This run uses the IHP SG13G2 PDK with a modified .lib file. The gates' delay, capacitance and power values were changed, so the results differ from those of the original IHP SG13G2. The other PDK files (.lef, .gds, wire RC) are unchanged.

[src/rtl/if_fetch_unit_pkg.sv]
// ---------------------------------------------------------------------------
// if_fetch_unit_pkg
//
// Purpose: shared pipeline definitions for the instruction-fetch stage.
//   - WORD_W           : datapath word width (instructions, addresses)
//   - FETCH_PC_INCR    : default byte distance between sequential fetches
//   - FETCH_RESET_PC   : default program counter after reset
//   - fetch_state_e    : fetch FSM states, 2-bit encoding
//   - alignPc()        : clears the byte-offset bits of a target address
// ---------------------------------------------------------------------------
package if_fetch_unit_pkg;

    localparam int unsigned WORD_W = 32;

    localparam int unsigned       FETCH_PC_INCR  = 4;
    localparam logic [WORD_W-1:0] FETCH_RESET_PC = 32'h0000_0000;

    // REQ     : request outstanding (or about to be issued) at pc
    // STALLED : fetched word parked in the holding buffer, decode busy
    // FLUSH   : a redirect arrived while the old request was still in flight
    typedef enum logic [1:0] {
        FETCH_REQ     = 2'd0,
        FETCH_STALLED = 2'd1,
        FETCH_FLUSH   = 2'd2
    } fetch_state_e;

    // Instructions are word aligned, so the two low address bits are dropped.
    function automatic logic [WORD_W-1:0] alignPc(input logic [WORD_W-1:0] addr);
        return {addr[WORD_W-1:2], 2'b00};
    endfunction

endpackage

[src/rtl/if_fetch_unit.sv]
// ---------------------------------------------------------------------------
// if_fetch_unit
//
// Purpose: instruction-fetch stage. Owns the program counter, fetches from
// instruction memory over a req/ack handshake, and registers the fetched
// instruction plus its PC+PC_INCR into the IF/ID pipeline register. Copes
// with variable memory latency, decode stall and branch/jump redirects,
// including a redirect that lands while a fetch is still outstanding.
//
// Ports:
//   clock            in   rising-edge clock
//   reset            in   synchronous, active-high reset
//   imem_req         out  fetch request (held until imem_ack)
//   imem_addr        out  [31:0] fetch address, always the pc register
//   imem_ack         in   response valid, may arrive in the request cycle
//   imem_rdata       in   [31:0] instruction word, valid with imem_ack
//   stall            in   decode cannot accept, outputs must hold
//   redirect_valid   in   branch/jump taken this cycle
//   redirect_pc      in   [31:0] redirect target (low two bits ignored)
//   out_valid        out  out_instruction/out_pc_plus4 carry a new fetch
//   out_instruction  out  [31:0] registered instruction
//   out_pc_plus4     out  [31:0] registered fetch address + PC_INCR
// ---------------------------------------------------------------------------
module if_fetch_unit
    import if_fetch_unit_pkg::*;
#(
    parameter logic [WORD_W-1:0] RESET_PC = FETCH_RESET_PC,
    parameter int unsigned       PC_INCR  = FETCH_PC_INCR
) (
    input  logic              clock,
    input  logic              reset,
    output logic              imem_req,
    output logic [WORD_W-1:0] imem_addr,
    input  logic              imem_ack,
    input  logic [WORD_W-1:0] imem_rdata,
    input  logic              stall,
    input  logic              redirect_valid,
    input  logic [WORD_W-1:0] redirect_pc,
    output logic              out_valid,
    output logic [WORD_W-1:0] out_instruction,
    output logic [WORD_W-1:0] out_pc_plus4
);

    // Plain 2-bit state constants keep the register a simple vector.
    localparam logic [1:0] ST_REQ     = FETCH_REQ;
    localparam logic [1:0] ST_STALLED = FETCH_STALLED;
    localparam logic [1:0] ST_FLUSH   = FETCH_FLUSH;

    localparam logic [WORD_W-1:0] INCR = WORD_W'(PC_INCR);

    logic [1:0]        state_q,     state_d;
    logic [WORD_W-1:0] pc_q,        pc_d;
    logic [WORD_W-1:0] target_q,    target_d;
    logic [WORD_W-1:0] buf_instr_q, buf_instr_d;
    logic [WORD_W-1:0] buf_pc4_q,   buf_pc4_d;
    logic              out_valid_q, out_valid_d;
    logic [WORD_W-1:0] out_instr_q, out_instr_d;
    logic [WORD_W-1:0] out_pc4_q,   out_pc4_d;

    logic [WORD_W-1:0] pc_next;
    logic [WORD_W-1:0] redirect_aligned;
    logic              ack_fire;

    // The request is a pure function of state so the address stays stable
    // for the whole handshake; reset kills it immediately so memory can
    // drop any request that was in flight.
    assign imem_req  = !reset && (state_q == ST_REQ || state_q == ST_FLUSH);
    assign imem_addr = pc_q;

    assign out_valid       = out_valid_q;
    assign out_instruction = out_instr_q;
    assign out_pc_plus4    = out_pc4_q;

    // An ack only counts while a request is actually being presented.
    assign ack_fire         = imem_ack && imem_req;
    // Sequential increment wraps naturally in 32-bit arithmetic.
    assign pc_next          = pc_q + INCR;
    assign redirect_aligned = alignPc(redirect_pc);

    // Next-state logic for the fetch FSM, pc, redirect target, holding
    // buffer and IF/ID register. Redirect always outranks stall because the
    // word being held is on the wrong path once a branch resolves.
    always_comb begin
        state_d     = state_q;
        pc_d        = pc_q;
        target_d    = target_q;
        buf_instr_d = buf_instr_q;
        buf_pc4_d   = buf_pc4_q;
        out_valid_d = out_valid_q;
        out_instr_d = out_instr_q;
        out_pc4_d   = out_pc4_q;

        case (state_q)
            ST_REQ: begin
                if (ack_fire) begin
                    if (redirect_valid) begin
                        // Returned word is on the wrong path; fetch the target next.
                        pc_d        = redirect_aligned;
                        out_valid_d = 1'b0;
                    end else if (stall) begin
                        // Decode still holds the previous word, so park this one.
                        buf_instr_d = imem_rdata;
                        buf_pc4_d   = pc_next;
                        pc_d        = pc_next;
                        state_d     = ST_STALLED;
                    end else begin
                        out_instr_d = imem_rdata;
                        out_pc4_d   = pc_next;
                        out_valid_d = 1'b1;
                        pc_d        = pc_next;
                    end
                end else begin
                    if (redirect_valid) begin
                        // The address must stay put until the old request is
                        // acked, so the target waits in its own register.
                        target_d    = redirect_aligned;
                        out_valid_d = 1'b0;
                        state_d     = ST_FLUSH;
                    end else if (!stall) begin
                        out_valid_d = 1'b0;
                    end
                end
            end

            ST_STALLED: begin
                if (redirect_valid) begin
                    buf_instr_d = '0;
                    buf_pc4_d   = '0;
                    pc_d        = redirect_aligned;
                    out_valid_d = 1'b0;
                    state_d     = ST_REQ;
                end else if (!stall) begin
                    out_instr_d = buf_instr_q;
                    out_pc4_d   = buf_pc4_q;
                    out_valid_d = 1'b1;
                    state_d     = ST_REQ;
                end
            end

            ST_FLUSH: begin
                out_valid_d = 1'b0;
                if (redirect_valid) begin
                    target_d = redirect_aligned;
                end
                if (ack_fire) begin
                    // A redirect in the same cycle as the ack is the newest one.
                    pc_d    = redirect_valid ? redirect_aligned : target_q;
                    state_d = ST_REQ;
                end
            end

            default: begin
                out_valid_d = 1'b0;
                state_d     = ST_REQ;
            end
        endcase
    end

    // State registers with synchronous reset.
    always_ff @(posedge clock) begin
        if (reset) begin
            state_q     <= ST_REQ;
            pc_q        <= RESET_PC;
            target_q    <= '0;
            buf_instr_q <= '0;
            buf_pc4_q   <= '0;
            out_valid_q <= 1'b0;
            out_instr_q <= '0;
            out_pc4_q   <= '0;
        end else begin
            state_q     <= state_d;
            pc_q        <= pc_d;
            target_q    <= target_d;
            buf_instr_q <= buf_instr_d;
            buf_pc4_q   <= buf_pc4_d;
            out_valid_q <= out_valid_d;
            out_instr_q <= out_instr_d;
            out_pc4_q   <= out_pc4_d;
        end
    end

endmodule

[config.mk]
export PLATFORM = ihp-sg13g2
export DESIGN_NAME = if_fetch_unit
export DESIGN_NICKNAME = d
export VERILOG_FILES = /design/src/rtl/if_fetch_unit_pkg.sv /design/src/rtl/if_fetch_unit.sv
export SDC_FILE = /design/constraint.sdc
export NUM_CORES = 1
export LEC_CHECK = 0
export ABC_AREA = 1
export BUFFER_PORTS_ARGS = -buffer_cell sg13g2_buf_2
export CAP_MARGIN = 10
export CORE_UTILIZATION = 51
export DETAILED_ROUTE_END_ITERATION = 6
export LIB_FILES = /design/modified/sg13g2_stdcell_typ_1p20V_25C.lib
export PLACE_DENSITY_LB_ADDON = 0.05
export SYNTH_ARGS = -nofsm -noshare
export SYNTH_HDL_FRONTEND = slang
export SYNTH_SLANG_ARGS = --single-unit
[constraint.sdc]
create_clock -name clock -period 4 [get_ports clock]
set_input_delay 0.4 -clock clock [delete_from_list [all_inputs] [get_ports clock]]
set_output_delay 0.4 -clock clock [all_outputs]
set_load 0.05 [all_outputs]
[ihp-sg13g2_excerpts/config.mk]
# From ihp-sg13g2/config.mk (excerpt)
# The design's config.mk overrides what is set with ?=.
export DONT_USE_CELLS += \
sg13g2_lgcp_1 \
sg13g2_sighold \
sg13g2_slgcp_1 \
sg13g2_dfrbp_2
export CORE_MARGIN ?= 17.5
export PLACE_DENSITY ?= 0.65
export MIN_ROUTING_LAYER    ?= Metal2
export MAX_ROUTING_LAYER    ?= Metal5
[ihp-sg13g2_excerpts/tech.lef]
# From ihp-sg13g2/lef/sg13g2_tech.lef (excerpt)
LAYER Metal1
  TYPE ROUTING ;
  DIRECTION HORIZONTAL ;
  PITCH 0.42 ;
  WIDTH 0.16 ;
END Metal1
LAYER Metal2
  TYPE ROUTING ;
  DIRECTION VERTICAL ;
  PITCH 0.48 ;
  WIDTH 0.20 ;
END Metal2
LAYER Metal3
  TYPE ROUTING ;
  DIRECTION HORIZONTAL ;
  PITCH 0.42 ;
  WIDTH 0.20 ;
END Metal3
LAYER Metal4
  TYPE ROUTING ;
  DIRECTION VERTICAL ;
  PITCH 0.48 ;
  WIDTH 0.20 ;
END Metal4
LAYER Metal5
  TYPE ROUTING ;
  DIRECTION HORIZONTAL ;
  PITCH 0.42 ;
  WIDTH 0.20 ;
END Metal5
# From ihp-sg13g2/lef/sg13g2_stdcell.lef (excerpt)
SITE CoreSite
  CLASS CORE ;
  SIZE 0.48 BY 3.78 ;
END CoreSite
[ihp-sg13g2_excerpts/setRC.tcl]
# From ihp-sg13g2/setRC.tcl (excerpt)
# Resistance in kohm and capacitance in pF, per um of wire. Final timing uses extracted values instead.
set_layer_rc -layer Metal2 -resistance 2.53519E-03 -capacitance 1.69121E-04
set_layer_rc -layer Metal3 -resistance 1.54329E-03 -capacitance 1.82832E-04
set_layer_rc -layer Metal4 -resistance 6.31424E-04 -capacitance 1.66454E-04
set_layer_rc -layer Metal5 -resistance 6.84051E-04 -capacitance 8.57431E-05
set_wire_rc -signal -resistance 2.07259E-03 -capacitance 1.73072E-04
set_wire_rc -clock -resistance 2.48603E-03 -capacitance 1.44812E-04
[ihp-sg13g2_excerpts/modified/cells.lib]
/* modified .lib (not the original values) */
/* Excerpt of the modified library that the flow read. It holds, for a selection of cell families,
   the type with the most instances after synthesis of run 1. It also covers part of the worst setup
   path after layout of run 1. Delay tables are given for some arcs of that path, cut to the rows
   and columns near its slews and loads. Of an arc's conditions, only those that set its delay on
   the path are kept. The other tables are samples, cut to their first index points. Other cells,
   attributes and tables are omitted. */
/* /design/modified/sg13g2_stdcell_typ_1p20V_25C.lib (modified) */
library (sg13g2_stdcell_typ_1p20V_25C) {
  delay_model : table_lookup;
  capacitive_load_unit (1,pf);
  leakage_power_unit : "1pW";
  time_unit : "1ns";
  voltage_unit : "1V";
  nom_voltage : 1.2;
  power_lut_template (POWER_7x7ds1) {
    variable_1 : input_transition_time;
    variable_2 : total_output_net_capacitance;
  }
  lu_table_template (TIMING_DELAY_7x7ds1) {
    variable_1 : input_net_transition;
    variable_2 : total_output_net_capacitance;
  }
  power_lut_template (passive_POWER_7x1ds1) {
    variable_1 : input_transition_time;
  }
  cell (sg13g2_a21oi_1) {
    area : 9.072;
    cell_leakage_power : 96.1607;
    pin (Y) {
      direction : "output";
      function : "!((A1*A2)+B1)";
      max_capacitance : 0.3;
      timing () {
        related_pin : "B1";
        timing_sense : negative_unate;
        timing_type : combinational;
        when : "(A1 * !A2)";
        cell_fall (TIMING_DELAY_7x7ds1) {
          index_1 ("0.174, 0.3294, 0.6408");
          index_2 ("0.001, 0.0234");
          values ( \
            "0.0895843, 0.249581", \
            "0.113607, 0.332877", \
            "0.145379, 0.455" \
          );
        }
      }
      internal_power () {
        related_pin : "B1";
        rise_power (POWER_7x7ds1) {
          index_1 ("0.0186, 0.0966, 0.174");
          index_2 ("0.001, 0.0234, 0.039");
          values ( \
            "0.00231502, 0.00277691, 0.0027343", \
            "0.00225366, 0.00252001, 0.00256959", \
            "0.00241263, 0.00244099, 0.00250241" \
          );
        }
      }
    }
    pin (A1) {
      direction : "input";
      capacitance : 0.0039181;
    }
    pin (A2) {
      direction : "input";
      capacitance : 0.00396434;
    }
    pin (B1) {
      direction : "input";
      capacitance : 0.00374178;
    }
  }
  cell (sg13g2_and3_1) {
    area : 12.7008;
    pin (X) {
      direction : "output";
      function : "(A*B*C)";
      max_capacitance : 0.3;
      timing () {
        related_pin : "A";
        timing_sense : positive_unate;
        timing_type : combinational;
        cell_rise (TIMING_DELAY_7x7ds1) {
          index_1 ("0.0186, 0.0966, 0.174");
          index_2 ("0.001, 0.0234, 0.039");
          values ( \
            "0.0916984, 0.168818, 0.21366", \
            "0.124134, 0.201774, 0.24691", \
            "0.147746, 0.226952, 0.27211" \
          );
        }
      }
    }
    pin (A) {
      direction : "input";
      capacitance : 0.00304286;
    }
    pin (B) {
      direction : "input";
      capacitance : 0.00301729;
    }
    pin (C) {
      direction : "input";
      capacitance : 0.00302698;
    }
  }
  cell (sg13g2_and3_2) {
    area : 12.7008;
    cell_leakage_power : 100.901;
    pin (X) {
      direction : "output";
      function : "(A*B*C)";
      max_capacitance : 0.6;
    }
    pin (A) {
      direction : "input";
      capacitance : 0.00306535;
    }
    pin (B) {
      direction : "input";
      capacitance : 0.00302875;
    }
    pin (C) {
      direction : "input";
      capacitance : 0.00303341;
    }
  }
  cell (sg13g2_buf_1) {
    area : 7.2576;
    cell_leakage_power : 89.3568;
    pin (X) {
      direction : "output";
      function : "A";
      max_capacitance : 0.3;
      timing () {
        related_pin : "A";
        timing_sense : positive_unate;
        timing_type : combinational;
        cell_rise (TIMING_DELAY_7x7ds1) {
          index_1 ("0.0186, 0.0966, 0.174");
          index_2 ("0.001, 0.0234");
          values ( \
            "0.055168, 0.128", \
            "0.0921015, 0.165643", \
            "0.115205, 0.189565" \
          );
        }
      }
    }
    pin (A) {
      direction : "input";
      capacitance : 0.0026029;
    }
  }
  cell (sg13g2_dfrbpq_1) {
    area : 48.9888;
    cell_leakage_power : 209.312;
    pin (Q) {
      direction : "output";
      function : "IQ";
      max_capacitance : 0.3;
      timing () {
        related_pin : "CLK";
        timing_sense : non_unate;
        timing_type : rising_edge;
        cell_rise (TIMING_DELAY_7x7ds1) {
          index_1 ("0.0186, 0.0966");
          index_2 ("0.0234, 0.039, 0.0648");
          values ( \
            "0.276945, 0.33109, 0.420928", \
            "0.324627, 0.378918, 0.468307" \
          );
        }
      }
    }
    pin (CLK) {
      direction : "input";
      capacitance : 0.00299125;
      internal_power () {
        rise_power (passive_POWER_7x1ds1) {
          index_1 ("0.0186, 0.0966, 0.174");
          values ( \
            "0.0109363, 0.0105539, 0.01058" \
          );
        }
      }
    }
    pin (D) {
      direction : "input";
      capacitance : 0.00153319;
    }
    pin (RESET_B) {
      direction : "input";
      capacitance : 0.00549359;
    }
    ff (IQ,IQN) {
      clear : "RESET_B'";
      clocked_on : "CLK";
      next_state : "D";
    }
  }
  cell (sg13g2_inv_1) {
    area : 5.4432;
    cell_leakage_power : 42.8422;
    pin (Y) {
      direction : "output";
      function : "!(A)";
      max_capacitance : 0.3;
      timing () {
        related_pin : "A";
        timing_sense : negative_unate;
        timing_type : combinational;
        cell_rise (TIMING_DELAY_7x7ds1) {
          index_1 ("0.0186, 0.0966");
          index_2 ("0.001, 0.0234");
          values ( \
            "0.0215929, 0.0891417", \
            "0.0418251, 0.133748" \
          );
        }
      }
    }
    pin (A) {
      direction : "input";
      capacitance : 0.00410045;
    }
  }
  cell (sg13g2_nand2_1) {
    area : 7.2576;
    cell_leakage_power : 52.8096;
    pin (Y) {
      direction : "output";
      function : "!(A*B)";
      max_capacitance : 0.3;
      timing () {
        related_pin : "A";
        timing_sense : negative_unate;
        timing_type : combinational;
        cell_fall (TIMING_DELAY_7x7ds1) {
          index_1 ("0.174, 0.3294");
          index_2 ("0.001, 0.0234");
          values ( \
            "0.113129, 0.346061", \
            "0.143334, 0.442307" \
          );
        }
      }
    }
    pin (A) {
      direction : "input";
      capacitance : 0.0034054;
    }
    pin (B) {
      direction : "input";
      capacitance : 0.00351418;
    }
  }
  cell (sg13g2_nor2_1) {
    area : 7.2576;
    cell_leakage_power : 42.291;
    pin (Y) {
      direction : "output";
      function : "!(A+B)";
      max_capacitance : 0.3;
      timing () {
        related_pin : "B";
        timing_sense : negative_unate;
        timing_type : combinational;
        cell_rise (TIMING_DELAY_7x7ds1) {
          index_1 ("0.0186, 0.0966, 0.174, 0.3294");
          index_2 ("0.001, 0.0234");
          values ( \
            "0.0549377, 0.26022", \
            "0.0903934, 0.314941", \
            "0.109545, 0.366496", \
            "0.135682, 0.457042" \
          );
        }
        cell_fall (TIMING_DELAY_7x7ds1) {
          index_1 ("0.0186, 0.0966, 0.174");
          index_2 ("0.001, 0.0234");
          values ( \
            "0.034005, 0.114298", \
            "0.0669546, 0.185661", \
            "0.0845426, 0.238943" \
          );
        }
      }
      internal_power () {
        related_pin : "B";
        rise_power (POWER_7x7ds1) {
          index_1 ("0.0186, 0.0966");
          index_2 ("0.001, 0.0234, 0.039");
          values ( \
            "0.00279114, 0.00331319, 0.00331633", \
            "0.0026869, 0.0029967, 0.00304108" \
          );
        }
      }
    }
    pin (A) {
      direction : "input";
      capacitance : 0.00307109;
    }
    pin (B) {
      direction : "input";
      capacitance : 0.00294825;
    }
  }
  cell (sg13g2_o21ai_1) {
    area : 9.072;
    cell_leakage_power : 54.4552;
    pin (Y) {
      direction : "output";
      function : "!((A1+A2)*B1)";
      max_capacitance : 0.3;
      timing () {
        related_pin : "A1";
        timing_sense : negative_unate;
        timing_type : combinational;
        cell_rise (TIMING_DELAY_7x7ds1) {
          index_1 ("0.0186, 0.0966, 0.174");
          index_2 ("0.001, 0.0234, 0.039");
          values ( \
            "0.0975886, 0.326495, 0.483237", \
            "0.139209, 0.373807, 0.530961", \
            "0.166271, 0.414297, 0.572027" \
          );
        }
      }
    }
    pin (A1) {
      direction : "input";
      capacitance : 0.00468645;
    }
    pin (A2) {
      direction : "input";
      capacitance : 0.00464343;
    }
    pin (B1) {
      direction : "input";
      capacitance : 0.00446139;
    }
  }
  cell (sg13g2_tiehi) {
    area : 7.2576;
    cell_leakage_power : 27.8717;
    pin (L_HI) {
      direction : "output";
      function : "1";
    }
  }
  cell (sg13g2_xnor2_1) {
    area : 14.5152;
    cell_leakage_power : 140.232;
    pin (Y) {
      direction : "output";
      function : "!(A^B)";
      max_capacitance : 0.3;
      timing () {
        related_pin : "A";
        timing_sense : non_unate;
        timing_type : combinational;
        cell_rise (TIMING_DELAY_7x7ds1) {
          index_1 ("0.0186, 0.0966, 0.174");
          index_2 ("0.001, 0.0234, 0.039");
          values ( \
            "0.0794183, 0.272166, 0.403467", \
            "0.119629, 0.319131, 0.450963", \
            "0.144609, 0.359696, 0.492667" \
          );
        }
      }
    }
    pin (A) {
      direction : "input";
      capacitance : 0.00624019;
    }
    pin (B) {
      direction : "input";
      capacitance : 0.00564802;
    }
  }
}
Results with the modified .lib:
Word-level counts from Yosys, hierarchy flattened
Cells that the tools add are included.
{"block": "op_classes", "mux": 43, "reduce_logical": 13, "eq_ne": 16, "addsub": 1}
{"cell": "32-bit two-way mux", "count": 23}
{"cell": "32-bit one-hot mux with 2 select lines", "count": 5}
{"cell": "32-bit one-hot mux with 3 select lines", "count": 1}
{"cell": "32-bit by 3-bit adder with 32-bit output (second input constant)", "count": 1}
{"cell": "2-bit != test (second input constant)", "count": 9}
{"cell": "2-bit two-way mux", "count": 7}
{"cell": "3-bit != test (second input constant)", "count": 4}
{"cell": "5-bit AND reduction", "count": 2}
{"cell": "2-bit one-hot mux with 3 select lines", "count": 1}
{"cell": "6-bit AND reduction", "count": 1}
{"cell": "1-bit two-way mux", "count": 5}
{"cell": "4-bit != test (second input constant)", "count": 1}
{"cell": "4-bit AND reduction", "count": 1}
{"cell": "2-bit nonzero test", "count": 2}
{"cell": "3-bit nonzero test", "count": 1}
{"cell": "2-bit by 1-bit == test with 1-bit output (second input constant)", "count": 1}
{"cell": "2-bit == test (second input constant)", "count": 1}
{"cell": "1-bit logical AND", "count": 2}
{"cell": "2-bit zero test", "count": 1}
{"cell": "1-bit one-hot mux with 2 select lines", "count": 1}
{"cell": "2-bit AND reduction", "count": 1}
{"cell": "1-bit zero test", "count": 1}
{"cell": "1-bit logical OR", "count": 1}
{"block": "word_totals", "register_bits": 195, "input_bits": 69, "output_inout_bits": 98}

Logic depth before layout (Yosys ltp)
Gate-level depths: netlist of run 1.
{"block": "logic_depth", "depth_word": 6, "ltp_mapped": 20, "ltp_nobuf": 19}

Least setup slack after synthesis of run 1
No wires, ideal clock.
{"block": "synth_timing", "path_kind": "reg2reg", "from": "reg pc_q[2] (netlist: imem_addr[2])", "to": "reg pc_q[30] (netlist: imem_addr[30])", "path_slack_ns": 0.689, "arrival_time_ns": 3.155, "setup_time_ns": 0.157, "path_stages_with_launch": 21, "path_buffers": 1, "synth_period_minus_slack_ns": 3.311, "cell_sequence": "dfrbpq_1 > and3_2 > buf_8 > and3_2 > and3_2 > and3_2 > and3_2 > and3_2 > and3_2 > and3_2 > and3_2 > and3_2 > and3_2 > and3_2 > and3_2 > nor2_2 > nor2_2 > a21oi_1 > nor2_2 > nor2b_1 > nor2b_2"}
{"block": "synth_via", "elab_chain_cells": 4}
{"item": "from (decl)", "line": "if_fetch_unit.sv:52", "source": "logic [WORD_W-1:0] pc_q, pc_d;"}
{"item": "from (signal assigned)", "line": "if_fetch_unit.sv:172", "source": "pc_q <= pc_d;"}
{"item": "32-bit by 3-bit adder with 32-bit output", "line": "if_fetch_unit.sv:77", "source": "assign pc_next = pc_q + INCR;"}
{"item": "32-bit two-way mux", "line": "if_fetch_unit.sv:96", "source": "if (redirect_valid) begin"}
{"item": "32-bit two-way mux", "line": "if_fetch_unit.sv:95", "source": "if (ack_fire) begin"}
{"item": "32-bit one-hot mux with 3 select lines", "line": "if_fetch_unit.sv:93", "source": "case (state_q)"}
Every way passes these cells. The select of a mux whose other input is x is not followed.
A chain may end at the register's enable or synchronous reset.

Final worst setup path of run 1
{"block": "layout_timing", "from": "reg pc_q[2] (netlist: imem_addr[2])", "to": "reg buf_pc4_q[26]"}
{"block": "layout_via", "elab_chain_cells": 5}
{"item": "32-bit by 3-bit adder with 32-bit output", "line": "if_fetch_unit.sv:77"}
{"item": "32-bit two-way mux", "line": "if_fetch_unit.sv:100", "source": "end else if (stall) begin"}
{"item": "32-bit two-way mux", "line": "if_fetch_unit.sv:96"}
{"item": "32-bit two-way mux", "line": "if_fetch_unit.sv:95"}
{"item": "32-bit one-hot mux with 2 select lines", "line": "if_fetch_unit.sv:93"}
{"item": "to (signal assigned)", "line": "if_fetch_unit.sv:175", "source": "buf_pc4_q <= buf_pc4_d;"}
{"item": "to (decl)", "line": "if_fetch_unit.sv:55", "source": "logic [WORD_W-1:0] buf_pc4_q, buf_pc4_d;"}
Every way passes these cells. The select of a mux whose other input is x is not followed.

The excerpt's cells in the synthesized netlist of run 1
{"cell": "nor2_1", "count": 330, "area_um2": 2395.0}
{"cell": "dfrbpq_1", "count": 195, "area_um2": 9552.8}
{"cell": "a21oi_1", "count": 180, "area_um2": 1633.0}
{"cell": "inv_1", "count": 147, "area_um2": 800.2}
{"cell": "buf_1", "count": 94, "area_um2": 682.2}
{"cell": "nand2_1", "count": 58, "area_um2": 420.9}
{"cell": "and3_2", "count": 23, "area_um2": 292.1}
{"cell": "o21ai_1", "count": 16, "area_um2": 145.2}
{"cell": "and3_1", "count": 2, "area_um2": 25.4}
{"cell": "xnor2_1", "count": 1, "area_um2": 14.5}
{"cell": "tiehi", "count": 1, "area_um2": 7.3}
{"cell": "other types (18)", "count": 250, "area_um2": 2879.3}
{"cell": "all cells", "count": 1297, "area_um2": 18847.8}

Worst setup path after layout of run 1, arc by arc
With extracted wires. A load is pins plus wire; the timer also models wire resistance, so a delay can differ from the table's value at that load.
{"block": "layout_path_start", "path_kind": "reg2reg", "launch_clock_arrival_ns": 0.4386}
{"cell": "dfrbpq_1", "arc": "CLK -> Q", "edges": "rise -> rise", "wire_delay_in_ns": 0.0000, "input_slew_ns": 0.0315, "output_load_pF": 0.0396, "arc_delay_ns": 0.3404}
{"cell": "and3_2", "arc": "A -> X", "edges": "rise -> rise", "wire_delay_in_ns": 0.0010, "input_slew_ns": 0.2067, "output_load_pF": 0.0267, "arc_delay_ns": 0.2389}
{"cell": "and4_1", "arc": "B -> X", "edges": "rise -> rise", "wire_delay_in_ns": 0.0003, "input_slew_ns": 0.0834, "output_load_pF": 0.0128, "arc_delay_ns": 0.1999}
{"cell": "and3_2", "arc": "A -> X", "edges": "rise -> rise", "wire_delay_in_ns": 0.0001, "input_slew_ns": 0.0773, "output_load_pF": 0.0124, "arc_delay_ns": 0.1634}
{"cell": "and3_2", "arc": "A -> X", "edges": "rise -> rise", "wire_delay_in_ns": 0.0001, "input_slew_ns": 0.0523, "output_load_pF": 0.0146, "arc_delay_ns": 0.1564}
{"cell": "and3_1", "arc": "A -> X", "edges": "rise -> rise", "wire_delay_in_ns": 0.0001, "input_slew_ns": 0.0564, "output_load_pF": 0.0119, "arc_delay_ns": 0.1450}
{"cell": "and3_2", "arc": "A -> X", "edges": "rise -> rise", "wire_delay_in_ns": 0.0001, "input_slew_ns": 0.0671, "output_load_pF": 0.0125, "arc_delay_ns": 0.1590}
{"cell": "and3_2", "arc": "A -> X", "edges": "rise -> rise", "wire_delay_in_ns": 0.0001, "input_slew_ns": 0.0527, "output_load_pF": 0.0214, "arc_delay_ns": 0.1699}
{"cell": "and3_2", "arc": "A -> X", "edges": "rise -> rise", "wire_delay_in_ns": 0.0005, "input_slew_ns": 0.0697, "output_load_pF": 0.0115, "arc_delay_ns": 0.1582}
{"cell": "and3_2", "arc": "A -> X", "edges": "rise -> rise", "wire_delay_in_ns": 0.0001, "input_slew_ns": 0.0508, "output_load_pF": 0.0119, "arc_delay_ns": 0.1504}
{"cell": "and3_2", "arc": "A -> X", "edges": "rise -> rise", "wire_delay_in_ns": 0.0001, "input_slew_ns": 0.0515, "output_load_pF": 0.0129, "arc_delay_ns": 0.1527}
{"cell": "and3_2", "arc": "A -> X", "edges": "rise -> rise", "wire_delay_in_ns": 0.0002, "input_slew_ns": 0.0531, "output_load_pF": 0.0129, "arc_delay_ns": 0.1534}
{"cell": "nor2_1", "arc": "B -> Y", "edges": "rise -> fall", "wire_delay_in_ns": 0.0001, "input_slew_ns": 0.0530, "output_load_pF": 0.0035, "arc_delay_ns": 0.0592}
{"cell": "nor2_1", "arc": "B -> Y", "edges": "fall -> rise", "wire_delay_in_ns": 0.0000, "input_slew_ns": 0.0601, "output_load_pF": 0.0127, "arc_delay_ns": 0.1863}
{"cell": "nand2_1", "arc": "A -> Y", "edges": "rise -> fall", "wire_delay_in_ns": 0.0001, "input_slew_ns": 0.1911, "output_load_pF": 0.0169, "arc_delay_ns": 0.2866}
{"cell": "nor2_1", "arc": "B -> Y", "edges": "fall -> rise", "wire_delay_in_ns": 0.0004, "input_slew_ns": 0.2356, "output_load_pF": 0.0079, "arc_delay_ns": 0.2072}
{"cell": "a21oi_1", "arc": "B1 -> Y", "edges": "rise -> fall", "wire_delay_in_ns": 0.0001, "input_slew_ns": 0.1752, "output_load_pF": 0.0032, "arc_delay_ns": 0.1058}
{"cell": "nor2_1", "arc": "B -> Y", "edges": "fall -> rise", "wire_delay_in_ns": 0.0000, "input_slew_ns": 0.0928, "output_load_pF": 0.0036, "arc_delay_ns": 0.1146}
{"block": "layout_capture", "arrival_time_ns": 3.5893, "required_time_ns": 4.2712, "path_slack_ns": 0.6818}

Results with the modified .lib:
==> results by stage, run 1 <==
Place:
- The cell area reported after detailed placement is 22,000 sq um.
- Including well taps, the total number of placed cells is 1,694.
- The congestion estimate from routability-driven global placement came to 0.514.
- The wire-length estimate of the detail-placed layout is 30,900 microns.
- During placement, the flow inserted port buffers numbering 164.

Cells and area:
- The fraction of final layout cells with drive strength greater than 1 is 0.150.
- After routing the design area is 23,500 sq um.
- The combined area of the multi-input logic cells is 7760 sq um.
- The number of nets in the layout is 1,814.
- Registers take 9550 sq um.
- The library cells used most frequently in the layout, excluding fill and tap cells, are nor2_1 (330), dfrbpq_1 (195), tiehi (195).
- The number of fill cells in the layout is 1,901.
- The layout overhead on the synthesized area is 24.9%.
- The commonest non-fill, non-tap cell in the layout is nor2_1.
- After the flow finishes, the layout carries non-filler instances totaling 1,746.
- The number of antenna repair diodes is 0.

Synthesis:
- The number of different library cells in the post-synthesis netlist is 29.
- For this run, the number of Yosys warnings is 1.
- The sequential fraction of the synthesis area is 0.507.
- The register bit count reported by yosys is 195.
- Summing every instance area after synthesis gives 18,800 sq um.
- After technology mapping, the gate count stands at 1,297.
- The mean post-synth cell area is 14.5 sq um.

Global routing:
- The first-pass GRT wire length is 61,100 microns.
- The via count of the first global-routing pass is 9,722.
- The maximum number of pins on one net before global-route repair is 17.
- Across every metal layer, demand over resource in global routing totals 0.0992.
- The remaining global-route overflow is 0.
- The number of antenna violations at the first check in global routing is 0.

STA:
- Between clock sinks in the finished design, the worst skew comes to 0.00915 ns.
- The number of hold-slack violations in the final timing report is 0.
- The slew at the pin with the worst max-slew slack is 0.589 ns.
- Static timing analysis puts the maximum clock frequency at 0.301 GHz.
- Setup total negative slack on the finished layout was measured at 0 ns.
- The minimum clock period is 3.32 ns.
- The fraction of the cycle the final worst path needs is 0.830.
- The worst slew margin relative to its limit is 0.765.
- The max-fanout violation count is 1.
- Setup repair after global routing left no endpoint under its margin.
- Setup violations remaining at the end of the flow were counted as 0.
- The final-report max-slew violation count came to 0.

Critical path:
- The worst setup path is captured at a register.
- The largest fanout on the critical path is 6.
- In this run the critical register-to-register path is launched from imem_addr[2]$_SDFFE_PP0P_.
- The data arrival time at the worst-slack endpoint is 3.59 ns.
- The type of the worst setup path is reg2reg.
- The endpoint required time on the critical path is 4.27 ns.
- The startpoint kind of the worst setup timing path is a register.
- Across all register-to-register paths, the minimum setup slack is 0.68 ns.
- In this run the worst setup path begins at imem_addr[2]$_SDFFE_PP0P_.

Route:
- The total wire length after detailed routing is 38,500 microns.
- After detailed routing, the average wire length per cell comes to 22.1 microns.
- The detailed router finished its first iteration with 458 violations.
- The pre-antenna-repair detailed-routing pass consisted of 5 iterations.
- Once detail routing completed, the nets flagged for antenna violations numbered 0.
- After detailed routing, the number of remaining DRC violations is 0.
- In the routed layout, each cell is associated on average with a via count of 5.36.
- The vias after detailed routing is 9,366.

Floorplan:
- Measured along the y axis, the die boundary spans 227 microns.
- The initialized floorplan defines 50 standard-cell rows.
- The die covers 51,600 sq um.
- The number of tap cells inserted is 0.
- The die boundary width is 227 microns.
- The number of I/O pins is 167.
- The initial utilization of the core area, before any placement, comes to 0.521.
- The core region is 36,200 sq um.

Clock network:
- Clock-pin slew was measured on the worst setup and hold paths at 0.03 ns.
- The number of buffers inserted by post-CTS setup repair is 0.
- The hold buffer count at cts is 0.
- The CTS tree is done.
- Counting every sink on the clock net gives 195.
- The maximum clock path buffer count is 3.
- The cell chosen for the clock root is buf_8.
- The depth of the CTS H-tree is 5.
- The later-pin clock latency in the skew report is 0.45 ns.
- The number of CTS-inserted buffers is 49.
- Once the clock tree was built, the resizer swapped 0 gates to a different size.

Pwr:
- Across the VDD grid, the largest voltage drop is 8550 uV.
- In this run the power density over the cells is 242 nW/um^2.
- The static leakage power is 479 nW.

Hold path:
- The beginning of the worst hold path is reset.
- The class of the worst hold path is in2reg.

Outcome:
- The flow ran to the end, but the final reports show violations.
- The final reports fail on fanout limit.

Run:
- The max-cap violation count is 0.
==> synth_stat cells (all sizes together) <==
master,number,area share
a21o,27,0.018
a21oi,182,0.088
a221oi,76,0.059
a22oi,4,0.0023
and2,6,0.0029
and3,25,0.017
and4,1,0.00077
buf,97,0.038
dfrbpq,195,0.51
inv,147,0.042
nand2,63,0.025
nand2b,1,0.00048
nand3,1,0.00048
nor2,341,0.13
nor2b,39,0.019
nor3,72,0.036
nor4,1,0.00058
o21ai,16,0.0077
tiehi,1,0.00039
xnor2,1,0.00077
xor2,1,0.00077
==> final timing paths <==
kind,endpoint,cells after the start
max,buf_pc4_q[26]$_SDFFE_PP0P_,17
min,out_pc_plus4[5]$_SDFFE_PP0P_,2
max reg2reg,buf_pc4_q[26]$_SDFFE_PP0P_,17
min reg2reg,target_q[0]$_SDFFE_PP0P_,2
==> cell families after synthesis <==
| family | synth area share |
|---|---|
| DFF | 0.507 |
| xor gates and xnor gates | 0.00154 |
| and+or+nand+nor | 0.235 |
| AOI/OAI and AO/OA | 0.175 |
| other | 0.000385 |
| buffers and inverters | 0.0809 |
==> power breakdown <==
group,switching (W),internal (W)
logic,0.000495,0.000253
clock network,0.000641,0.00142
registers,0.0000708,0.00282
==> critical path, stage by stage (launching register included) <==
cell and delay (ns):
dfrbpq_1 0.34, and3_2 0.24, and4_1 0.20, and3_2 0.16
and3_2 0.16, and3_1 0.14, and3_2 0.16, and3_2 0.17
and3_2 0.16, and3_2 0.15, and3_2 0.15, and3_2 0.15
nor2_1 0.06, nor2_1 0.19, nand2_1 0.29, nor2_1 0.21
a21oi_1 0.11, nor2_1 0.11
==> flip-flops by register name, indices dropped and copies added, names as in the netlist <==
| register | count |
|---|---|
| buf_instr_q | 32 |
| buf_pc4_q | 32 |
| imem_addr | 32 |
| out_instruction | 32 |
| out_pc_plus4 | 32 |
| out_valid | 1 |
| state_q | 2 |
| target_q | 32 |
==> routing by layer <==
metal   share of wire  wire, microns  GRT usage  up-vias
Metal3           0.47          18200      0.172      154
Metal5        0.00034             13          0        -
Metal1              -              -          -     5143
Metal2           0.51          19700      0.230     4067
Metal4          0.017            651          0        2
==> metrics by stage <==
stage | power [W] | hold WS, ns | util | worst slack [ns]
floorplan | 0.00343 | 0.342 | - | 0.689
global placement | 0.00364 | 0.362 | 0.608 | 0.778
detailed placement | 0.00365 | 0.365 | 0.608 | 0.732
CTS | 0.00572 | 0.194 | 0.650 | 0.702
global route | 0.00590 | 0.202 | 0.650 | 0.452
finish | 0.00570 | 0.216 | 0.650 | 0.682
==> final cells by class <==
cell class	instances	share of cell area
sequential	195	0.406
inverter	147	0.0340
tie	195	0.0601
timing repair buffer	300	0.105
multi-input combinational	857	0.330
clock buffer	52	0.0650
No activity file was read; power rests on OpenSTA's default activity.
==> run 2: changes to the inputs <==
==> constraint.sdc (replaced) <==
create_clock -name clock -period 3.1 [get_ports clock]
set_input_delay 0.31 -clock clock [delete_from_list [all_inputs] [get_ports clock]]
set_output_delay 0.31 -clock clock [all_outputs]
set_load 0.05 [all_outputs]
Results with the modified .lib:
==> run 2 against run 1 <==
- the flow finishes with violations (fanout limit, setup timing)
- sequential power is 29% higher
- die area stayed put
- fmax is 6.8% higher
- utilization is 0.71 points higher
- clock-buffer cell count stayed put
- global-route usage is 0.28 points higher
- via count is 2.3% higher
- worst setup slack worse by 0.69 ns
- clock power is 30% higher
- wire length is 2.6% higher
- combinational power is 31% higher
- flip-flop and latch count stayed put
==> results by stage, run 2 (synthesis results as in run 1) <==
Floorplan:
- The height of the die is 227 microns (unchanged).
- The effective utilization at floorplan is 0.521 (unchanged).
- The standard cell core area came to 36,200 sq um (unchanged).
- The number of I/O pins is 167 (unchanged).
- The floorplan die area is 51,600 sq um (unchanged).
- The die boundary width came to 227 microns (unchanged).
- The row count was 50 (unchanged).
- The number of tap cells inserted is 0 (unchanged).

Critical path:
- The worst setup slack for register-to-register paths came to -0.006 ns (-0.69 ns).
- The startpoint kind of the worst setup timing path is a register.
- The largest fanout on the critical path came to 4 (-2).
- The endpoint of the worst-slack reg-to-reg timing path is imem_addr[28]$_SDFFE_PP0P_.
- Among cell families on the critical path, the largest total delay comes from simple AND/OR/NAND/NOR gates.
- The launching element of the worst setup path is imem_addr[2]$_SDFFE_PP0P_.
- The number of cells on the worst reg-to-reg path is 19 (+2).
- The capturing element type of the critical path is a register.
- The count of buffering cells on the critical path with inverters included is 1 (+1).
- The delay contributed by the slowest stage of the critical path is 0.23 ns (-0.11 ns).
- The endpoint required time on the critical path is 3.37 ns (-0.90 ns).
- Following the worst setup path forward leads to its endpoint at imem_addr[28]$_SDFFE_PP0P_.
- The worst-path cell with the longest stage delay is dfrbpq_2.
- The data arrival time at the worst-slack endpoint is 3.38 ns (-0.21 ns).
- In this design, the critical path's most frequently occurring cell is and3_2.
- The signal on the critical path passes through and3_2 -> and3_2 -> and3_2 -> and3_2 -> and3_2 -> and3_2 -> and3_2 -> and3_2 -> and3_2 -> and3_2 -> and3_2 -> and3_2 -> buf_1 -> a21oi_2 -> nor2_2 -> a21oi_1 -> nor2_1 -> nor2b_1 -> nor3_2.
- The critical path depth in cells came to 19 (+2).
- In this run the critical register-to-register path is launched from imem_addr[2]$_SDFFE_PP0P_.
- The type of the worst setup path is reg2reg.

Route:
- The first-pass iteration count of the detailed router came to 5 (unchanged).
- The total wire length after detailed routing came to 39,500 microns (+2.6%).
- The initial detailed-routing violation count was 481 (+5.0%).
- The routed length per instance is 22.3 microns (+1.0%).
- The routed via count divided by cell count is 5.40 (+0.76%).
- The remaining number of nets flagged by the antenna check after routing is 0 (unchanged).
- The vias after detailed routing is 9,583 (+2.3%).
- The number of remaining DRC errors was 0 (unchanged).

Pwr:
- The largest voltage drop on the vdd net came to 12,500 uV (+46%).
- The power per cell area came to 310 nW/um^2 (+28%).
- The static leakage power is 467 nW (-2.5%).
- The power consumption is 0.00739 W (+30%).

Place:
- The placed instance count came to 1,703 (+0.53%).
- The routability-driven placement congestion ratio is 0.522 (+1.5%).
- The HPWL reported at the end of detailed placement is 31,200 microns (+0.98%).
- The setup slack at placement is 0.00182 ns (-0.731 ns).
- The number of buffers added on ports came to 164 (unchanged).

Cells and area:
- The combined area of the multi-input logic cells is 7810 sq um (+0.61%).
- In the layout the commonest cells are nor2_1 (325), tiehi (195), dfrbpq_1 (192).
- The library cell used most frequently in the layout, excluding fill and tap cells, is nor2_1.
- The number of antenna repair diodes is 0 (unchanged).
- The non-filler instance count after layout was 1,773 (+1.5%).
- The number of nets in the layout is 1,841 (+1.5%).
- The number of fill cells in the layout is 1,937 (+1.9%).
- The fraction of final layout cells with drive strength greater than 1 is 0.158 (+0.00787).
- The area of all sequential standard cells was 9560 sq um (about the same).
- The post-layout utilization of the core came to 0.658 (+0.00707).
- The layout overhead on the synthesized area is 26.3%.

STA:
- The worst slew margin relative to its limit came to 0.776 (+0.0106).
- The number of setup violations in the final report is 1 (+1).
- The slew at the pin with the worst max-slew slack is 0.562 ns (-0.0265 ns).
- The maximum clock frequency was 0.322 GHz (+6.8%).
- The final-report max-slew violation count was 0 (unchanged).
- The sum of negative setup slack was -0.00582 ns (-0.00582 ns).
- The number of hold-slack violations in the final timing report came to 0 (unchanged).
- The smallest setup slack after layout came to -0.00582 ns (-0.688 ns).
- The minimum clock period came to 3.11 ns (-0.212 ns).
- Setup repair after global routing could not meet its margin everywhere.
- The clock skew after layout is 0.00726 ns (-0.00190 ns).
- The fraction of the cycle the final worst path needs is 1.00 (+0.172).
- The max-fanout violation count is 1 (unchanged).

Clock network:
- The later-pin clock latency in the skew report is 0.45 ns (about the same).
- CTS placed an instance of buf_8 at the clock tree root.
- The hold buffer count at cts is 0 (unchanged).
- The CTS tree is done.
- The clock transition at the register clock pins on the worst setup and hold paths after CTS came to 0.04 ns (about the same).
- The number of clock sinks was 195 (unchanged).
- The maximum clock path buffer count is 3 (unchanged).
- The depth of the CTS H-tree came to 5 (unchanged).
- The number of CTS-inserted buffers is 49 (unchanged).

Global routing:
- The number of antenna violations at the first check in global routing was 0 (unchanged).
- The maximum number of pins on one net before global-route repair is 17 (unchanged).
- The via count of the first global-routing pass is 9,971 (+2.6%).
- The total routing resource utilization after global routing is 0.102 (+0.00279).
- The remaining global-route overflow was 0 (unchanged).
- The first-pass GRT wire length is 62,700 microns (+2.6%).

Hold path:
- The path class of the tightest hold or removal check is in2reg.

Outcome:
- The final reports fail on fanout limit, setup timing.
- The flow ran to the end, but the final reports show violations.

Run:
- The max-cap violation count is 0 (unchanged).
==> run 2: cell count changes in the layout (fill, tap and decap cells not counted), sizes merged <==
cell and delta:
buf +27
==> run 2: cell type report <==
type	count	share of cell area
clock buffer	52	0.0643
inverter	147	0.0336
multi-input combinational	857	0.328
sequential	195	0.402
tie	195	0.0595
timing repair buffer	327	0.113
==> run 2: where the power goes <==
group / switching (W) / internal (W)
clock network: 0.000847 / 0.00184
logic: 0.000650 / 0.000331
registers: 0.0000887 / 0.00363
==> run 2: stage by stage <==
stage	hold WS, ns	area (sq um)
after global routing	0.203	23800
after detailed placement	0.370	22100
after global placement	0.362	22100
after floorplan	0.342	20300
after CTS	0.190	23700
final	0.220	23800
==> run 2: worst min-delay path by stage <==
stage	startpoint	to	slack, ns	depth (start not counted)
floorplan	target_q[0]$_SDFFE_PP0P_	target_q[0]$_SDFFE_PP0P_	0.34	2
CTS	stall	out_valid$_SDFFE_PP0P_	0.19	3
global placement	target_q[0]$_SDFFE_PP0P_	target_q[0]$_SDFFE_PP0P_	0.36	2
global route	stall	out_valid$_SDFFE_PP0P_	0.20	3
finish	stall	out_valid$_SDFFE_PP0P_	0.22	3
detailed placement	target_q[0]$_SDFFE_PP0P_	target_q[0]$_SDFFE_PP0P_	0.37	2
==> run 2: routing by layer <==
metal	vias up	track usage	wire length (microns)
Metal1	5195	-	-
Metal5	-	0	0
Metal3	159	0.175	18800
Metal4	0	0.000339	928
Metal2	4229	0.238	19800
==> run 2: what timing repair did <==
| action | 4_1_cts | 5_1_grt |
|---|---|---|
| pin swaps | 1 | 7 |
| gates cloned | 0 | 0 |
| setup endpoints to repair | 2 | 36 |
| endpoints found under the hold margin | 0 | 0 |
| resized for setup | 2 | 9 |
| setup buffers | 4 | 14 |
==> run 2: worst min-delay path, cell delays in order <==
cell and delay [ns]:
buf_2 0.09, nand3_1 0.09, a21oi_1 0.12
==> run 3: changes to the inputs <==
--- a/config.mk
+++ b/config.mk
@@ -8,7 +8,8 @@
 export ABC_AREA = 1
 export BUFFER_PORTS_ARGS = -buffer_cell sg13g2_buf_2
 export CAP_MARGIN = 10
-export CORE_UTILIZATION = 51
+export CORE_MARGIN = 35
+export CORE_UTILIZATION = 40
 export DETAILED_ROUTE_END_ITERATION = 6
 export LIB_FILES = /design/modified/sg13g2_stdcell_typ_1p20V_25C.lib
 export PLACE_DENSITY_LB_ADDON = 0.05
Results with the modified .lib:
==> run 3 against run 2 <==
- the run still ends with fanout limit, setup timing unresolved
- cell count rose by 0.51%
- global-route usage fell by 3.1 points
- sequential power barely moved
- clock-buffer cell count rose by 1
- flip-flop and latch count did not move
- utilization fell by 14 points
- worst setup slack got worse by 0.032 ns
- non-clock buffer count rose by 8
- cell area rose by 0.42%
- sequential share of layout area fell by 0.17 points
- first-iteration DRC count fell by 26%
- critical path type unchanged
- largest power group unchanged
- highest routed layer unchanged
==> results by stage, run 3 (synthesis results as in run 1) <==
Critical path:
- The number of cells on the worst reg-to-reg path was 19 (unchanged).
- The worst setup slack for register-to-register paths is -0.04 ns (-0.03 ns).
- The type of the worst setup path is reg2reg.
- In this run the critical register-to-register path is launched from imem_addr[2]$_SDFFE_PP0P_.
- STA classifies the critical path endpoint as a register.
- The data arrival time at the worst-slack endpoint is 3.40 ns (+0.02 ns).
- The cell that appears most often on the critical path is and3_2.
- The worst register-to-register path ends at imem_addr[28]$_SDFFE_PP0P_.
- The delay contributed by the slowest stage of the critical path came to 0.23 ns (about the same).
- The largest fanout on the critical path is 4 (unchanged).
- The slowest stage of the critical path is the dfrbpq_2 cell.
- The signal on the critical path passes through and3_2 -> and3_2 -> and3_2 -> and3_2 -> and3_2 -> and3_2 -> and3_2 -> and3_2 -> and3_2 -> and3_2 -> and3_2 -> and3_2 -> buf_2 -> a21oi_2 -> nor2_2 -> a21oi_1 -> nor2_1 -> nor2b_1 -> nor3_2.
- The endpoint required time on the critical path is 3.36 ns (about the same).
- The startpoint kind of the worst setup timing path is a register.

Pwr:
- The static leakage power was 747 nW (+60%).
- The power per cell area is 311 nW/um^2 (about the same).
- The fraction of power consumed by combinational cells was 0.135 (+0.002).
- The largest voltage drop on the vdd net is 6340 uV (-49%).
- The internal power is 0.00582 W (+0.22%).
- The power consumption is 0.00742 W (+0.47%).
- The clock power share is 0.363 (about the same).
- The share of total power consumed by net switching is 0.217 (+0.00192).
- The part of the total power dissipated in sequential elements is 0.501 (-0.003).
- The switching power summed over all nets is 0.00161 W (+1.4%).

STA:
- The number of setup violations in the final report came to 1 (unchanged).
- The max-fanout violation count is 1 (unchanged).
- The slew at the pin with the worst max-slew slack is 0.583 ns (+0.0211 ns).
- The minimum clock period came to 3.14 ns (+0.0321 ns).
- The worst slew margin relative to its limit is 0.767 (-0.00840).
- Setup repair after global routing could not meet its margin everywhere.
- The fraction of the cycle the final worst path needs is 1.01 (+0.0104).
- The final-report max-slew violation count came to 0 (unchanged).
- The number of hold-slack violations in the final timing report was 0 (unchanged).
- The maximum clock frequency is 0.319 GHz (-1.0%).
- The clock skew after layout is 0.00843 ns (+0.00117 ns).
- The smallest setup slack after layout is -0.0380 ns (-0.0321 ns).

Clock network:
- The number of CTS-inserted buffers is 49 (unchanged).
- The clock transition at the register clock pins on the worst setup and hold paths after CTS was 0.03 ns (about the same).
- The maximum clock path buffer count is 3 (unchanged).
- The depth of the CTS H-tree is 5 (unchanged).
- The number of clock sinks is 195 (unchanged).
- The later-pin clock latency in the skew report is 0.45 ns (about the same).
- TritonCTS built the clock tree.
- The cell chosen for the clock root is buf_8.

Hold path:
- The worst hold path stage count came to 2 (-1).
- The destination of the worst hold path is out_instruction[1]$_SDFFE_PP0P_.
- The worst hold path belongs to the class in2reg.
- The beginning of the worst hold path is reset.

Floorplan:
- The number of tap cells inserted came to 0 (unchanged).
- The die boundary width is 287 microns (+26%).
- The standard cell core area is 45,900 sq um (+27%).
- The height of the die is 287 microns (+26%).
- The number of I/O pins is 167 (unchanged).
- The effective utilization at floorplan is 0.410 (-0.110).
- The row count was 56 (+12%).
- The floorplan die area came to 82,400 sq um (+60%).

Route:
- The routed length on Metal2 is 22,200 microns (+12%).
- The total wire length after detailed routing is 45,000 microns (+14%).
- The highest metal layer with signal wires is Metal4.
- The initial detailed-routing violation count was 358 (-26%).
- The routed length per instance was 25.3 microns (+13%).
- The vias after detailed routing is 9,418 (-1.7%).
- The total Metal3 wirelength after detailed routing is 22,500 microns (+20%).
- The number of remaining DRC errors is 0 (unchanged).
- The total length of routed Metal4 wires is 345 microns (-63%).
- The first-pass iteration count of the detailed router is 4 (-1).
- The remaining number of nets flagged by the antenna check after routing is 0 (unchanged).
- The routed via count divided by cell count was 5.29 (-2.2%).

Cells and area:
- The commonest non-fill, non-tap cell in the layout is nor2_1.
- The number of nets in the layout is 1,849 (+0.43%).
- The fraction of final layout cells with drive strength greater than 1 is 0.163 (+0.00538).
- The cell area after layout is 23,900 sq um (+0.42%).
- The number of antenna repair diodes came to 0 (unchanged).
- In the layout the commonest cells are nor2_1 (322), tiehi (195), dfrbpq_1 (192).
- The area growth from synthesis to layout is 26.8%.

Run:
- The max-cap violation count was 0 (unchanged).

Outcome:
- The checks that failed: fanout limit, setup timing.
- The run finished, with violations left.

Global routing:
- The maximum number of pins on one net before global-route repair is 17 (unchanged).
- The remaining global-route overflow was 0 (unchanged).
- The total routing resource utilization after global routing is 0.0707 (-0.0313).
- The number of antenna violations at the first check in global routing came to 0 (unchanged).
- The via count of the first global-routing pass is 9,920 (-0.51%).
- The first-pass GRT wire length is 67,200 microns (+7.3%).

Place:
- The number of buffers added on ports is 164 (unchanged).
- The setup slack at placement was 0.0219 ns (+0.0201 ns).
- The routability-driven placement congestion ratio is 0.519 (-0.61%).
- The HPWL reported at the end of detailed placement came to 36,100 microns (+16%).
- The cell area reported after detailed placement came to 22,200 sq um (+0.33%).
[run 3: cell count changes in the layout (fill, tap and decap cells not counted), sizes merged]
| cell | delta |
|---|---|
| buf | +9 |
[run 3: worst max-delay path: cells and delay by family, from the launching register on]
family,cells,cell delay [ns]
DFF,1,0.23
AOI/OAI and AO/OA,2,0.23
buffers and inverters,1,0.11
and+or+nand+nor,16,2.36
[run 3: worst max path at each step]
stage | startpoint | endpoint | slack, ns
finish | imem_addr[2]$_SDFFE_PP0P_ | imem_addr[28]$_SDFFE_PP0P_ | -0.04
global route | imem_addr[2]$_SDFFE_PP0P_ | imem_addr[31]$_SDFFE_PP0P_ | -0.16
CTS | imem_addr[4]$_SDFFE_PP0P_ | buf_pc4_q[30]$_SDFFE_PP0P_ | 0.008
detailed placement | imem_addr[3]$_SDFFE_PP0P_ | buf_pc4_q[30]$_SDFFE_PP0P_ | 0.02
global placement | imem_addr[4]$_SDFFE_PP0P_ | buf_pc4_q[30]$_SDFFE_PP0P_ | 0.06
floorplan | imem_addr[2]$_SDFFE_PP0P_ | imem_addr[30]$_SDFFE_PP0P_ | -0.06
[run 3: power by group through the flow]
stage	logic, W	clock network (W)	registers (W)
3_3_place_gp	0.000994	0	0.00375
3_5_place_dp	0.000999	0	0.00376
5_1_grt	0.00112	0.00286	0.00373
2_1_floorplan	0.000567	0	0.00385
4_1_cts	0.00100	0.00275	0.00372
6_report	0.00100	0.00270	0.00372
[run 3: layout make-up]
cell class              instances  area [sq um]
fillers                      2829         22000
flip-flops and latches        195          9560
multi-input cells             857          7840
repair buffers                335          2750
clock buffers                  53          1540
tie cells                     195          1420
inverters                     147           800
[run 3: per-stage QoR]
| stage | hold slack, ns | TNS, ns | instances | utilization |
|---|---|---|---|---|
| after global placement | 0.360 | 0 | 1713 | 0.483 |
| after detailed placement | 0.369 | 0 | 1713 | 0.483 |
| after floorplan | 0.342 | -0.156 | 1491 | - |
| after global routing | 0.109 | -1.72 | 1782 | 0.520 |
| after CTS | 0.100 | 0 | 1766 | 0.516 |
| final | 0.140 | -0.0380 | 1782 | 0.520 |
[run 3: per-layer routing]
| metal | global-route usage | up-vias |
|---|---|---|
| Metal5 | 0 | - |
| Metal3 | 0.131 | 76 |
| Metal2 | 0.153 | 4126 |
| Metal4 | 0 | 0 |
| Metal1 | - | 5216 |
[run 3: timing repair]
item                                    in CTS  in global routing
endpoints found under the setup margin       0                 18
hold buffers                                 0                  0
resized for setup                            0                 19
setup buffers                                0                 17
